**config.mk**
```make
export PLATFORM = asap7
export DESIGN_NAME = uart_tx_arbiter
export DESIGN_NICKNAME = d
export VERILOG_FILES = /design/src/rtl/uart_tx_arbiter.sv
export SDC_FILE = /design/constraint.sdc
export NUM_CORES = 1
export LEC_CHECK = 0
export ABC_AREA = 0
export BUFFER_PORTS_ARGS = -buffer_cell BUFx2_ASAP7_75t_R
export CAP_MARGIN = 20
export CORE_ASPECT_RATIO = 1.2
export CORE_MARGIN = 1
export CORE_UTILIZATION = 54
export CORNER = WC
export DETAILED_ROUTE_END_ITERATION = 12
export GPL_TIMING_DRIVEN = 1
export HOLD_SLACK_MARGIN = 15.0
export PLACE_DENSITY = 0.81
export SLEW_MARGIN = 15
export SYNTH_ARGS = -nofsm -noshare
export SYNTH_HDL_FRONTEND = slang
export SYNTH_SLANG_ARGS = --single-unit
```
**constraint.sdc**
```tcl
# times in ps, capacitances in fF
create_clock -name clk_s -period 450 [get_ports clk_s]
set_clock_uncertainty 15 [all_clocks]
set_input_delay 22.5 -clock clk_s [delete_from_list [all_inputs] [get_ports clk_s]]
set_output_delay 22.5 -clock clk_s [all_outputs]
set_load 2 [all_outputs]
```
**src/rtl/uart_tx_arbiter.sv**
```systemverilog
// rtl/uart_tx_arbiter.sv - round-robin arbiter sharing one UART transmitter between two byte requesters
module uart_tx_arbiter #(
    parameter int DW           = 8,
    parameter int BUSY_TIMEOUT = 16
) (
    input  logic          clk_s,
    input  logic          rst_n,
    input  logic          req0,
    input  logic [DW-1:0] data0,
    output logic          ack0,
    input  logic          req1,
    input  logic [DW-1:0] data1,
    output logic          ack1,
    input  logic          tx_busy,
    output logic          tx_send,
    output logic [DW-1:0] tx_data,
    output logic          owner,
    output logic          err
);

    typedef enum logic [1:0] {
        IDLE      = 2'd0,
        SEND      = 2'd1,
        WAIT_DONE = 2'd2,
        ACK       = 2'd3
    } state_t;

    localparam logic [7:0] CNT_LAST = 8'(BUSY_TIMEOUT - 1);

    state_t     state;
    state_t     state_nxt;
    logic       last_grant;
    logic [7:0] cnt;
    logic       grant;
    logic       grant_idx;
    logic       timeout;
    logic       enter_ack;

    always_comb begin
        state_nxt = state;
        grant     = 1'b0;
        grant_idx = last_grant;
        timeout   = 1'b0;
        enter_ack = 1'b0;
        case (state)
            IDLE: begin
                // A busy transmitter (e.g. a frame left over from before reset) blocks grants.
                if (!tx_busy && (req0 || req1)) begin
                    grant     = 1'b1;
                    grant_idx = (req0 && req1) ? ~last_grant : req1;
                    state_nxt = SEND;
                end
            end
            SEND: begin
                if (tx_busy) begin
                    state_nxt = WAIT_DONE;
                end else if (cnt == CNT_LAST) begin
                    timeout   = 1'b1;
                    enter_ack = 1'b1;
                    state_nxt = ACK;
                end
            end
            WAIT_DONE: begin
                if (!tx_busy) begin
                    enter_ack = 1'b1;
                    state_nxt = ACK;
                end
            end
            ACK: begin
                state_nxt = IDLE;
            end
            default: begin
                state_nxt = IDLE;
            end
        endcase
    end

    always_ff @(posedge clk_s or negedge rst_n) begin
        if (!rst_n) begin
            state      <= IDLE;
            last_grant <= 1'b1;
            cnt        <= 8'd0;
            tx_send    <= 1'b0;
            tx_data    <= '0;
            owner      <= 1'b0;
            ack0       <= 1'b0;
            ack1       <= 1'b0;
            err        <= 1'b0;
        end else begin
            state   <= state_nxt;
            tx_send <= (state_nxt == SEND);
            ack0    <= enter_ack && !owner;
            ack1    <= enter_ack && owner;
            if (grant) begin
                owner      <= grant_idx;
                last_grant <= grant_idx;
                tx_data    <= grant_idx ? data1 : data0;
                cnt        <= 8'd0;
            end else if (state == SEND) begin
                cnt <= cnt + 8'd1;
            end
            if (timeout) begin
                err <= 1'b1;
            end
        end
    end

endmodule
```
**asap7_excerpts/config.mk**
```make
# Excerpt of asap7/config.mk
# The design's config.mk overrides what is set with ?=.
export DONT_USE_CELLS          = *x1p*_ASAP7* *xp*_ASAP7*
export DONT_USE_CELLS          += SDF* ICG*
export MIN_ROUTING_LAYER       ?= M2
export MIN_CLK_ROUTING_LAYER   ?= M4
export MAX_ROUTING_LAYER       ?= M7
```
**asap7_excerpts/tech.lef**
```lef
# Excerpt of asap7/lef/asap7_tech_1x_201209.lef
LAYER M1
  TYPE ROUTING ;
  DIRECTION VERTICAL ;
  PITCH 0.036 ;
  WIDTH 0.018 ;
END M1
LAYER M2
  TYPE ROUTING ;
  DIRECTION HORIZONTAL ;
  WIDTH 0.018 ;
  PITCH 0.045 0.036 ;
END M2
LAYER M3
  TYPE ROUTING ;
  DIRECTION VERTICAL ;
  PITCH 0.036 ;
  WIDTH 0.018 ;
END M3
LAYER M4
  TYPE ROUTING ;
  DIRECTION HORIZONTAL ;
  PITCH 0.048 ;
  WIDTH 0.024 ;
END M4
LAYER M5
  TYPE ROUTING ;
  DIRECTION VERTICAL ;
  PITCH 0.048 ;
  WIDTH 0.024 ;
END M5
LAYER M6
  TYPE ROUTING ;
  DIRECTION HORIZONTAL ;
  PITCH 0.064 ;
  WIDTH 0.032 ;
END M6
LAYER M7
  TYPE ROUTING ;
  DIRECTION VERTICAL ;
  PITCH 0.064 ;
  WIDTH 0.032 ;
  TYPE ROUTING ;
  DIRECTION VERTICAL ;
END M7
# Excerpt of asap7/lef/asap7sc7p5t_28_R_1x_220121a.lef
SITE asap7sc7p5t
  CLASS CORE ;
  SIZE 0.054 BY 0.270 ;
END asap7sc7p5t
```
**asap7_excerpts/setRC.tcl**
```tcl
# Excerpt of asap7/setRC.tcl
# kohm/um and fF/um, for estimates until the routed wires are extracted.
set_layer_rc -layer M2 -resistance 4.62311E-02 -capacitance 1.84542E-01
set_layer_rc -layer M3 -resistance 3.63251E-02 -capacitance 1.53955E-01
set_layer_rc -layer M4 -resistance 2.03083E-02 -capacitance 1.89434E-01
set_layer_rc -layer M5 -resistance 1.93005E-02 -capacitance 1.71593E-01
set_layer_rc -layer M6 -resistance 1.18619E-02 -capacitance 1.76146E-01
set_layer_rc -layer M7 -resistance 1.25311E-02 -capacitance 1.47030E-01
set_wire_rc -signal -resistance 3.23151E-02 -capacitance 1.73323E-01
set_wire_rc -clock -resistance 5.13971E-02 -capacitance 1.44549E-01
```
**asap7_excerpts/cells.lib**
```liberty
/* Excerpt of the cell library that the flow read, with its values unchanged. It holds, for a
   selection of cell families, the type with the most instances after synthesis (run 1). It also
   covers part of the worst setup path after layout (run 1). Some of that path's arcs have their
   delay table, with only the index points near the path's slews and loads. Of an arc's conditions,
   only those that set its delay on the path are kept. Units and nominal conditions, the same in
   each file, are given once. Other cells, attributes and tables are omitted. */
/* asap7/lib/NLDM/asap7sc7p5t_INVBUF_RVT_SS_nldm_220122.lib.gz */
library (asap7sc7p5t_INVBUF_RVT_SS_nldm_211120) {
  delay_model : table_lookup;
  capacitive_load_unit (1,ff);
  leakage_power_unit : "1pW";
  time_unit : "1ps";
  voltage_unit : "1V";
  nom_temperature : 100;
  nom_voltage : 0.63;
  operating_conditions (PVT_0P63V_100C) {
    process : 1;
    temperature : 100;
    voltage : 0.63;
  }
  cell (INVx1_ASAP7_75t_R) {
    area : 0.04374;
    leakage_power () {
      value : 707.158;
    }
    pin (Y) {
      direction : output;
      function : "!A";
    }
    pin (A) {
      direction : input;
      capacitance : 0.578766;
    }
  }
}
/* asap7/lib/NLDM/asap7sc7p5t_SEQ_RVT_SS_nldm_220123.lib */
library (asap7sc7p5t_SEQ_RVT_SS_nldm_220123) {
  lu_table_template (delay_template_7x7) {
    variable_1 : input_net_transition;
    variable_2 : total_output_net_capacitance;
  }
  cell (DFFASRHQNx1_ASAP7_75t_R) {
    area : 0.37908;
    leakage_power () {
      value : 4004.39;
    }
    pin (QN) {
      direction : output;
      function : "IQN";
      timing () {
        related_pin : "CLK";
        timing_sense : non_unate;
        timing_type : rising_edge;
        cell_fall (delay_template_7x7) {
          index_1 ("20, 40, 80, 160");
          index_2 ("1.44, 2.88, 5.76");
          values ( \
            "95.2297, 109.433, 129.978", \
            "102.134, 116.347, 136.878", \
            "113.186, 127.4, 147.952", \
            "128.851, 143.06, 163.615" \
          );
        }
      }
    }
    pin (CLK) {
      direction : input;
      capacitance : 0.433982;
    }
    pin (D) {
      direction : input;
      capacitance : 0.527811;
    }
    pin (RESETN) {
      direction : input;
      capacitance : 0.704025;
    }
    pin (SETN) {
      direction : input;
      capacitance : 1.02641;
    }
    ff (IQN,IQNN) {
      clear : "!SETN";
      clocked_on : "CLK";
      next_state : "!D";
      preset : "!RESETN";
    }
  }
}
/* asap7/lib/NLDM/asap7sc7p5t_SIMPLE_RVT_SS_nldm_211120.lib.gz */
library (asap7sc7p5t_SIMPLE_RVT_SS_nldm_211120) {
  lu_table_template (delay_template_7x7_x1) {
    variable_1 : input_net_transition;
    variable_2 : total_output_net_capacitance;
  }
  cell (AND2x2_ASAP7_75t_R) {
    area : 0.08748;
    pin (Y) {
      direction : output;
      function : "(A * B)";
      timing () {
        related_pin : "B";
        timing_sense : positive_unate;
        timing_type : combinational;
        cell_rise (delay_template_7x7_x1) {
          index_1 ("10, 20");
          index_2 ("1.44, 2.88");
          values ( \
            "29.6422, 35.3243", \
            "32.8624, 38.5289" \
          );
        }
      }
    }
    pin (A) {
      direction : input;
      capacitance : 0.447496;
    }
    pin (B) {
      direction : input;
      capacitance : 0.490388;
    }
  }
  cell (AND3x1_ASAP7_75t_R) {
    area : 0.08748;
    leakage_power () {
      value : 1507.8;
    }
    pin (Y) {
      direction : output;
      function : "(A * B * C)";
    }
    pin (A) {
      direction : input;
      capacitance : 0.548668;
    }
    pin (B) {
      direction : input;
      capacitance : 0.511133;
    }
    pin (C) {
      direction : input;
      capacitance : 0.510343;
    }
  }
  cell (OR4x1_ASAP7_75t_R) {
    area : 0.10206;
    pin (Y) {
      direction : output;
      function : "(A) + (B) + (C) + (D)";
      timing () {
        related_pin : "C";
        timing_sense : positive_unate;
        timing_type : combinational;
        cell_fall (delay_template_7x7_x1) {
          index_1 ("40, 80");
          index_2 ("2.88, 5.76, 11.52");
          values ( \
            "78.5703, 95.2756, 124.853", \
            "85.1382, 101.969, 131.607" \
          );
        }
      }
    }
    pin (A) {
      direction : input;
      capacitance : 0.553988;
    }
    pin (B) {
      direction : input;
      capacitance : 0.50988;
    }
    pin (C) {
      direction : input;
      capacitance : 0.505853;
    }
    pin (D) {
      direction : input;
      capacitance : 0.524946;
    }
  }
  cell (OR5x1_ASAP7_75t_R) {
    area : 0.11664;
    pin (Y) {
      direction : output;
      function : "(A) + (B) + (C) + (D) + (E)";
      timing () {
        related_pin : "E";
        timing_sense : positive_unate;
        timing_type : combinational;
        cell_fall (delay_template_7x7_x1) {
          index_1 ("20, 40, 80");
          index_2 ("1.44, 2.88, 5.76");
          values ( \
            "80.7947, 91.9709, 110.042", \
            "83.8743, 95.0801, 113.129", \
            "89.0235, 100.183, 118.266" \
          );
        }
      }
    }
    pin (A) {
      direction : input;
      capacitance : 0.483058;
    }
    pin (B) {
      direction : input;
      capacitance : 0.434739;
    }
    pin (C) {
      direction : input;
      capacitance : 0.433194;
    }
    pin (D) {
      direction : input;
      capacitance : 0.434474;
    }
    pin (E) {
      direction : input;
      capacitance : 0.47167;
    }
  }
  cell (XOR2x2_ASAP7_75t_R) {
    area : 0.16038;
    pin (Y) {
      direction : output;
      function : "(A * !B) + (!A * B)";
      timing () {
        related_pin : "B";
        timing_sense : negative_unate;
        timing_type : combinational;
        when : "A";
        cell_rise (delay_template_7x7_x1) {
          index_1 ("40, 80");
          index_2 ("1.44, 2.88");
          values ( \
            "59.9333, 65.8999", \
            "69.838, 75.7896" \
          );
        }
      }
    }
    pin (A) {
      direction : input;
      capacitance : 0.847255;
    }
    pin (B) {
      direction : input;
      capacitance : 0.901156;
    }
  }
}
```
Yosys cells after proc, flatten, opt, wreduce, memory -nomap -nowiden
Cells that the tools add are included.
- logic and storage cells: 43
- flip-flop bits (word level): 24
- input bits: 21
- add/subtract/negate cells: 1
- bitwise gates (word level): 1
- equality and inequality tests: 5
- reductions and logical operators: 9
- mux-type cells: 18
- operators with widths (operator ; number):
    8-bit two-way mux ; 3
    1-bit two-way mux ; 9
    8-bit by 1-bit adder with 8-bit output, second input constant ; 1
    8-bit by 4-bit == test with 1-bit output, second input constant ; 1
    2-bit two-way mux ; 4
    2-bit one-hot mux with 4 select lines ; 1
    2-bit by 1-bit == test with 1-bit output, second input constant ; 2
    2-bit == test, second input constant ; 2
    1-bit logical AND ; 4
    1-bit zero test ; 2
    2-bit zero test ; 1
    1-bit one-hot mux with 2 select lines ; 1
    2-bit nonzero test ; 1
    1-bit logical OR ; 1
    1-bit inverter ; 1

Longest topological paths before layout
Gate-level depths: netlist (run 1).
- depth after elaboration: 5
- gate-level depth with buffers: 6

Worst setup path before layout (run 1)
Ideal clock, no wire load.
- kind: register to register
- start point: reg cnt[0]
- end point: reg cnt[6]
- path slack: 36.2 ps
- clock period less this slack: 413.8 ps
- setup time: 34.1 ps
- cell stages (with the launch flop): 5
- required time: 400.9 ps
- arrival: 364.8 ps
- path through: DFFASRHQNx1 -> OR4x1 -> OR5x1 -> XOR2x2 -> AND2x2
- longest elaborated chain between the ends: 3
- RTL lines (element ; line ; source):
    from (decl) ; 33 ; logic [7:0] cnt;
    from (signal assigned) ; 100 ; cnt <= cnt + 8'd1;
    8-bit by 1-bit adder with 8-bit output ; 100 ;
    8-bit two-way mux ; 99 ; end else if (state == SEND) begin
    8-bit two-way mux ; 94 ; if (grant) begin
No other way between the ends. The select of a mux whose other input is x is not followed.
A chain may end at the register's enable or synchronous reset.

Worst setup path in the final report (run 1)
- start point: reg cnt[3]
- end point: reg cnt[6]
Same word-level chain as after synthesis.

The excerpt's cells in the synthesized netlist (run 1)
- cells by type (library cell ; number ; total area (µm²)):
    INVx1 ; 39 ; 1.706
    DFFASRHQNx1 ; 24 ; 9.098
    AND3x1 ; 18 ; 1.575
    AND2x2 ; 6 ; 0.525
    XOR2x2 ; 2 ; 0.321
    OR4x1 ; 2 ; 0.204
    OR5x1 ; 1 ; 0.117
    other types (16) ; 44 ; 5.001
    all cells ; 136 ; 18.546

Slew, load and delay along the final worst setup path (run 1)
Extracted parasitics: loads include the wires, and delays are computed at the effective capacitance, not at the whole load.
- kind: register to register
- clock arrival at the launching flip-flop: 69.2 ps
- arc by arc (library cell ; pins ; edges ; wire delay to the input (ps) ; input transition (ps) ; load capacitance (fF) ; cell delay (ps)):
    DFFASRHQNx1 ; CLK->QN ; rise->fall ; 0.0 ; 54.6 ; 1.86 ; 110.2
    OR4x1 ; C->Y ; fall->fall ; 0.1 ; 50.0 ; 2.99 ; 80.7
    OR5x1 ; E->Y ; fall->fall ; 0.2 ; 46.3 ; 3.14 ; 97.4
    XOR2x2 ; B->Y ; fall->rise ; 0.2 ; 52.6 ; 0.57 ; 59.4
    AND2x2 ; B->Y ; rise->rise ; 0.0 ; 14.8 ; 0.56 ; 27.7
- arrival: 445.4 ps
- required time: 480.1 ps
- path slack: 34.7 ps

==> results of run 1 <==
worst min-delay path by stage:
stage                  start  slack, ps         end
floorplan              rst_n        -35  last_grant
global placement       rst_n         42        ack0
detailed placement     rst_n         42  tx_data[6]
CTS                 data1[2]         15  tx_data[2]
global route         tx_busy         17     tx_send
finish               tx_busy         17     tx_send
flip-flops by register name (all words and copies together) (netlist names):
register and cells:
ack0 1, ack1 1, cnt 8, err 1, last_grant 1, owner 1, state 2, tx_data 8
tx_send 1
metrics by stage:
step                      setup WS, ps  hold WS [ps]  total power [mW]  std cells
after floorplan                  36.16        -35.34            0.1415        159
after global placement           47.13         41.64            0.1620        237
after detailed placement         41.40         41.93            0.1640        237
after CTS                        32.74         15.04            0.1957        282
after global routing             24.42         16.79            0.2040        282
final                            34.68         17.34            0.1968        282
layer usage:
metal	GRT usage [%]	share of wire [%]	vias to the layer above
M3	20.11	57	87
M5	3.066	4.2	0
M2	17.00	30	821
M1	-	-	618
M6	0	0	0
M7	0	0	-
M4	1.822	8.6	22
cell families (layout without fill, tap and decap cells):
| logic type | count (synthesis) | after routing | share of synthesized area [%] |
|---|---|---|---|
| compound gates | 28 | 28 | 19.65 |
| flops | 24 | 24 | 49.06 |
| xor+xnor | 2 | 2 | 1.730 |
| other cells | 1 | 24 | 0.2358 |
| buf+inv | 45 | 122 | 11.56 |
| simple gates | 36 | 36 | 17.77 |
placed cells by master (no fill, tap or decap), types with 2 or more instances in the layout:
cell type,count
OR4x1,2
INVx1,39
DFFASRHQNx1,24
OA211x2,2
OAI21x1,3
OR3x1,2
TIEHIx1,24
NOR2x1,2
AO21x1,10
BUFx2,83
XOR2x2,2
AND2x2,6
AO32x1,2
AOI221x1,8
NAND2x1,2
AND3x1,18
power by group:
part	total (mW)	internal (mW)	switching, mW
Combinational	0.102	0.0515	0.0499
Clock	0.0186	0.00542	0.0131
Sequential	0.0766	0.0655	0.0111
Total	0.197	0.122	0.0741
area by class of cell:
type	instances	area, um^2	area share, %
clock buffers	3	0.2187	0.8251
inverters	39	1.706	6.436
multi-input cells	66	7.261	27.39
flip-flops and latches	24	9.098	34.32
well taps	46	1.341	5.061
tie cells	24	1.050	3.960
repair buffers	80	5.832	22.00
worst reg2reg max path, stage by stage (launching register included):
cell	delay, ps
DFFASRHQNx1	110
OR4x1	81
OR5x1	98
XOR2x2	60
AND2x2	28
==> results_dict.tcl, run 1 <==
set metrics [dict create \
    setup_tns_ps 0 \
    rsz0062_at_grt "false" \
    cp-endpoint "cnt[6]" \
    synth.largest_area_cell "DFFASRHQNx1" \
    yosys_warnings 1 \
    critPathArrivalTime_ps 445 \
    post_drt_wl_per_cell_um 1.450 \
    synthesis.area_um2 18.55 \
    finalNetCount 259 \
    grt_pass1_vias 1551 \
    tightest_slew_ps 158.0 \
    crit_buf_inv 0 \
    gp_congestion 0.5060 \
    worstReg2RegEnd "cnt[6]" \
    leakage_nw 240.1 \
    rows 23 \
    end_kind "flop" \
    coreArea_um2 32.86 \
    drc 0 \
    fin_crit_sh_pct 92.29 \
    postLayoutCoreUtil_pct 80.66 \
    clockBufferDepth 2 \
    io_buffers 33 \
    hold_viol_final 0 \
    fp.dieArea_um2 61.87 \
    dpl_cell_area_um2 23.23 \
    synth_top_cell_area_share_pct 49.06 \
    crit_chain "OR4x1, OR5x1, XOR2x2, AND2x2" \
    max_stage_delay_ps 110 \
    maxSlewHeadroom_pct 50.62 \
    path_class "reg -> reg" \
    cts-buffers-inserted 3 \
    critPathTopFamily "simple AND/OR/NAND/NOR gates" \
    grt_max_degree 25 \
    async_reset_ff_share_pct 100.0 \
    crit_required_ps 480 \
    route.m4.wl_um 35 \
    status "finished, final reports clean" \
    r2r_setup_slack_ps 35 \
    yosysUniqueCellTypes 23 \
    area_growth_pct 42.92 \
    ys_seq_elements 24 \
    tritoncts "built" \
    start_util_pct 56.43 \
    cellPowerDensity_mw_per_mm2 7425 \
    critPathMaxFanout 4 \
    clk_pin_slew_worst_paths_ps 56 \
    cts_setup_buffers 0 \
    fmax_ghz 2.408 \
    wl_m3_um 232 \
    syn_avg_cell_area_um2 0.1364 \
    grt_first_pass_wirelength_um 671 \
    final_cell_area_um2 26.51 \
    yosysSeqAreaShare_pct 49.06 \
    drt_wl_total_um 409 \
    cts-resized-gates 0 \
    die_w_um 7.349 \
    hpwl_um 275.2 \
    hold_path.class "in -> reg" \
    n_fill_cell 148 \
    drt-pass1-iter-count 3 \
    yosysMostFrequentCell "INVx1" \
    grt_use_total_pct 8.707 \
    synth_area_leaders "DFFASRHQNx1 49%, INVx1 9.2%, AOI221x1 8.8%" \
    cts_hold_buf 42 \
    ant_nets 0 \
    overflow 0 \
    cts_sinks 24 \
    ys.flop_type "DFFASRHQNx1" \
    slew_viol_final 0 \
    cap_violations 0 \
    cp_slowest_cell "DFFASRHQNx1" \
    r2r_start "cnt[3]" \
    htree_levels 1 \
    setup_violations 0 \
    drive_above_1_share_pct 40.68 \
    whs_path_depth 5 \
    vias 1548 \
    cp-startpoint "cnt[3]" \
    worstSkewPairLatency_ps 70 \
    synthCells 136 \
    io_pins 34 \
    irDropWorstVdd_v 0.006719 \
    avgViaCountPerCell 5.489 \
    rr_worst_depth 4 \
    synth_common_cells "39 x INVx1, 24 x DFFASRHQNx1, 18 x AND3x1" \
    cts_root_buffer "BUFx2" \
    m2_length_um 123 \
    cp_num_cells 4 \
    dr.first_iter.drc_count 72 \
    diodes 0 \
    die-height_um 8.419 \
    cp-start-kind "flop" \
    finalCriticalPeriod_ps 415.3 \
]
(Power assumes the default switching activity.)
==> inputs of run 2 (changes only) <==
--- a/config.mk
+++ b/config.mk
@@ -7,7 +7,6 @@
 export LEC_CHECK = 0
 export ABC_AREA = 0
 export BUFFER_PORTS_ARGS = -buffer_cell BUFx2_ASAP7_75t_R
-export CAP_MARGIN = 20
 export CORE_ASPECT_RATIO = 1.2
 export CORE_MARGIN = 1
 export CORE_UTILIZATION = 54
@@ -16,6 +15,7 @@
 export GPL_TIMING_DRIVEN = 1
 export HOLD_SLACK_MARGIN = 15.0
 export PLACE_DENSITY = 0.81
+export REMOVE_ABC_BUFFERS = 1
 export SLEW_MARGIN = 15
 export SYNTH_ARGS = -nofsm -noshare
 export SYNTH_HDL_FRONTEND = slang
==> constraint.sdc (replaced) <==
# times in ps, capacitances in fF
create_clock -name clk_s -period 450 [get_ports clk_s]
set_clock_uncertainty 15 [all_clocks]
set_input_delay 0 -clock clk_s [delete_from_list [all_inputs] [get_ports clk_s]]
set_output_delay 0 -clock clk_s [all_outputs]
set_load 2 [all_outputs]
==> results_dict.tcl, run 2 (synthesis gave the netlist of run 1 again) <==
set metrics [dict create \
    status "finished, final reports clean" \
    grt_max_degree 25 \
    max_stage_delay_ps 115 \
    clockBufferDepth 2 \
    crit_required_ps 483 \
    ant_nets 0 \
    setup_violations 0 \
    crit_chain "OR4x1, OR5x1, XOR2x2, AND2x2" \
    overflow 0 \
    tightest_slew_ps 162.5 \
    die_w_um 7.349 \
    cap_violations 0 \
    cellPowerDensity_mw_per_mm2 7590 \
    vias 1755 \
    io_pins 34 \
    end_kind "flop" \
    io_buffers 33 \
    dr.first_iter.drc_count 45 \
    irDropWorstVdd_v 0.006117 \
    post_drt_wl_per_cell_um 1.687 \
    cts-resized-gates 0 \
    worstSkewPairLatency_ps 73 \
    rr_worst_depth 4 \
    gp_congestion 0.4990 \
    path_class "reg -> reg" \
    final_common_cell "BUFx2" \
    htree_levels 1 \
    setup_tns_ps 0 \
    critPathMaxFanout 4 \
    grt_use_total_pct 10.58 \
    power_mw 0.2120 \
    fin_crit_sh_pct 93.95 \
    hpwl_um 298.8 \
    slew_viol_final 0 \
    cts-buffers-inserted 3 \
    clk_pin_slew_worst_paths_ps 61 \
    fp.dieArea_um2 61.87 \
    cts_setup_buffers 0 \
    rows 23 \
    hold_viol_final 0 \
    fmax_ghz 2.365 \
    cts_sinks 24 \
    cts_root_buffer "BUFx2" \
    avgViaCountPerCell 5.850 \
    drt_wl_total_um 506 \
    grt_pass1_vias 1785 \
    tritoncts "built" \
    coreArea_um2 32.86 \
    rsz0062_at_grt "false" \
    top_regs "cnt x8, tx_data x8, state x2" \
    cp-start-kind "flop" \
    start_util_pct 56.43 \
    area_growth_pct 50.63 \
    diodes 0 \
    drt-pass1-iter-count 2 \
    die-height_um 8.419 \
    cts_hold_buf 59 \
    leakage_nw 260.5 \
    finalCriticalPeriod_ps 422.8 \
    layout_common_cells "99 x BUFx2, 39 x INVx1, 24 x DFFASRHQNx1, 24 x TIEHIx1, 18 x AND3x1" \
    hold_path.class "in -> async" \
    grt_first_pass_wirelength_um 805 \
    drc 0 \
    maxSlewHeadroom_pct 49.23 \
    drive_above_1_share_pct 44.88 \
    finalNetCount 276 \
    cp_slowest_cell "DFFASRHQNx1" \
    critPathArrivalTime_ps 456 \
]
run 2: metrics by stage:
stage / setup WS (ps) / instance area [um^2] / std cells / hold slack (ps) / utilization (%)
6_report: 27.20 / 27.94 / 300 / 16.17 / 85.00
5_1_grt: 22.56 / 27.94 / 300 / 17.44 / 85.00
4_1_cts: 27.25 / 27.94 / 300 / 15.11 / 85.00
3_5_place_dp: 38.01 / 23.24 / 237 / 20.33 / 70.72
3_3_place_gp: 46.12 / 23.24 / 237 / 19.47 / 70.72
2_1_floorplan: 27.82 / 19.11 / 153 / -57.84 / -
run 2: per-layer routing:
metal | GRT usage [%] | vias to the layer above | wire length [um]
M3 | 25.92 | 136 | 291
M2 | 18.89 | 945 | 143
M6 | 0 | 0 | 0
M1 | - | 653 | -
M7 | 0 | - | 0
M5 | 3.693 | 0 | 24
M4 | 2.102 | 21 | 46
run 2: layout make-up:
type / count / area, um^2
tie: 24 / 1.050
clock buffer: 4 / 0.3937
inverter: 39 / 1.706
timing repair buffer: 97 / 7.086
sequential: 24 / 9.098
tap: 46 / 1.341
fill: 126 / 4.928
multi-input combinational: 66 / 7.261
run 2: worst paths after layout:
check | slack [ps] | end | start
worst max-delay path | 27 | cnt[6] | cnt[3]
worst min-delay path | 16 | tx_data[4] | rst_n
worst max register to register | 27 | cnt[6] | cnt[3]
worst min register to register | 83 | err | err
max in group asynchronous | 319 | last_grant | rst_n
min in group clk_s | 19 | tx_data[6] | data1[6]
run 2: report_power, final:
group,switching [mW],total [mW],internal (mW)
clock network,0.0144,0.0256,0.0112
logic,0.0545,0.109,0.0547
registers,0.0115,0.0770,0.0655
total,0.0803,0.212,0.131
run 2: worst max-delay path: cells and delay by family, from the launching register on:
| family | cells | cell delay, ps |
|---|---|---|
| flops | 1 | 115 |
| xor+xnor | 1 | 60 |
| simple gates | 3 | 208 |
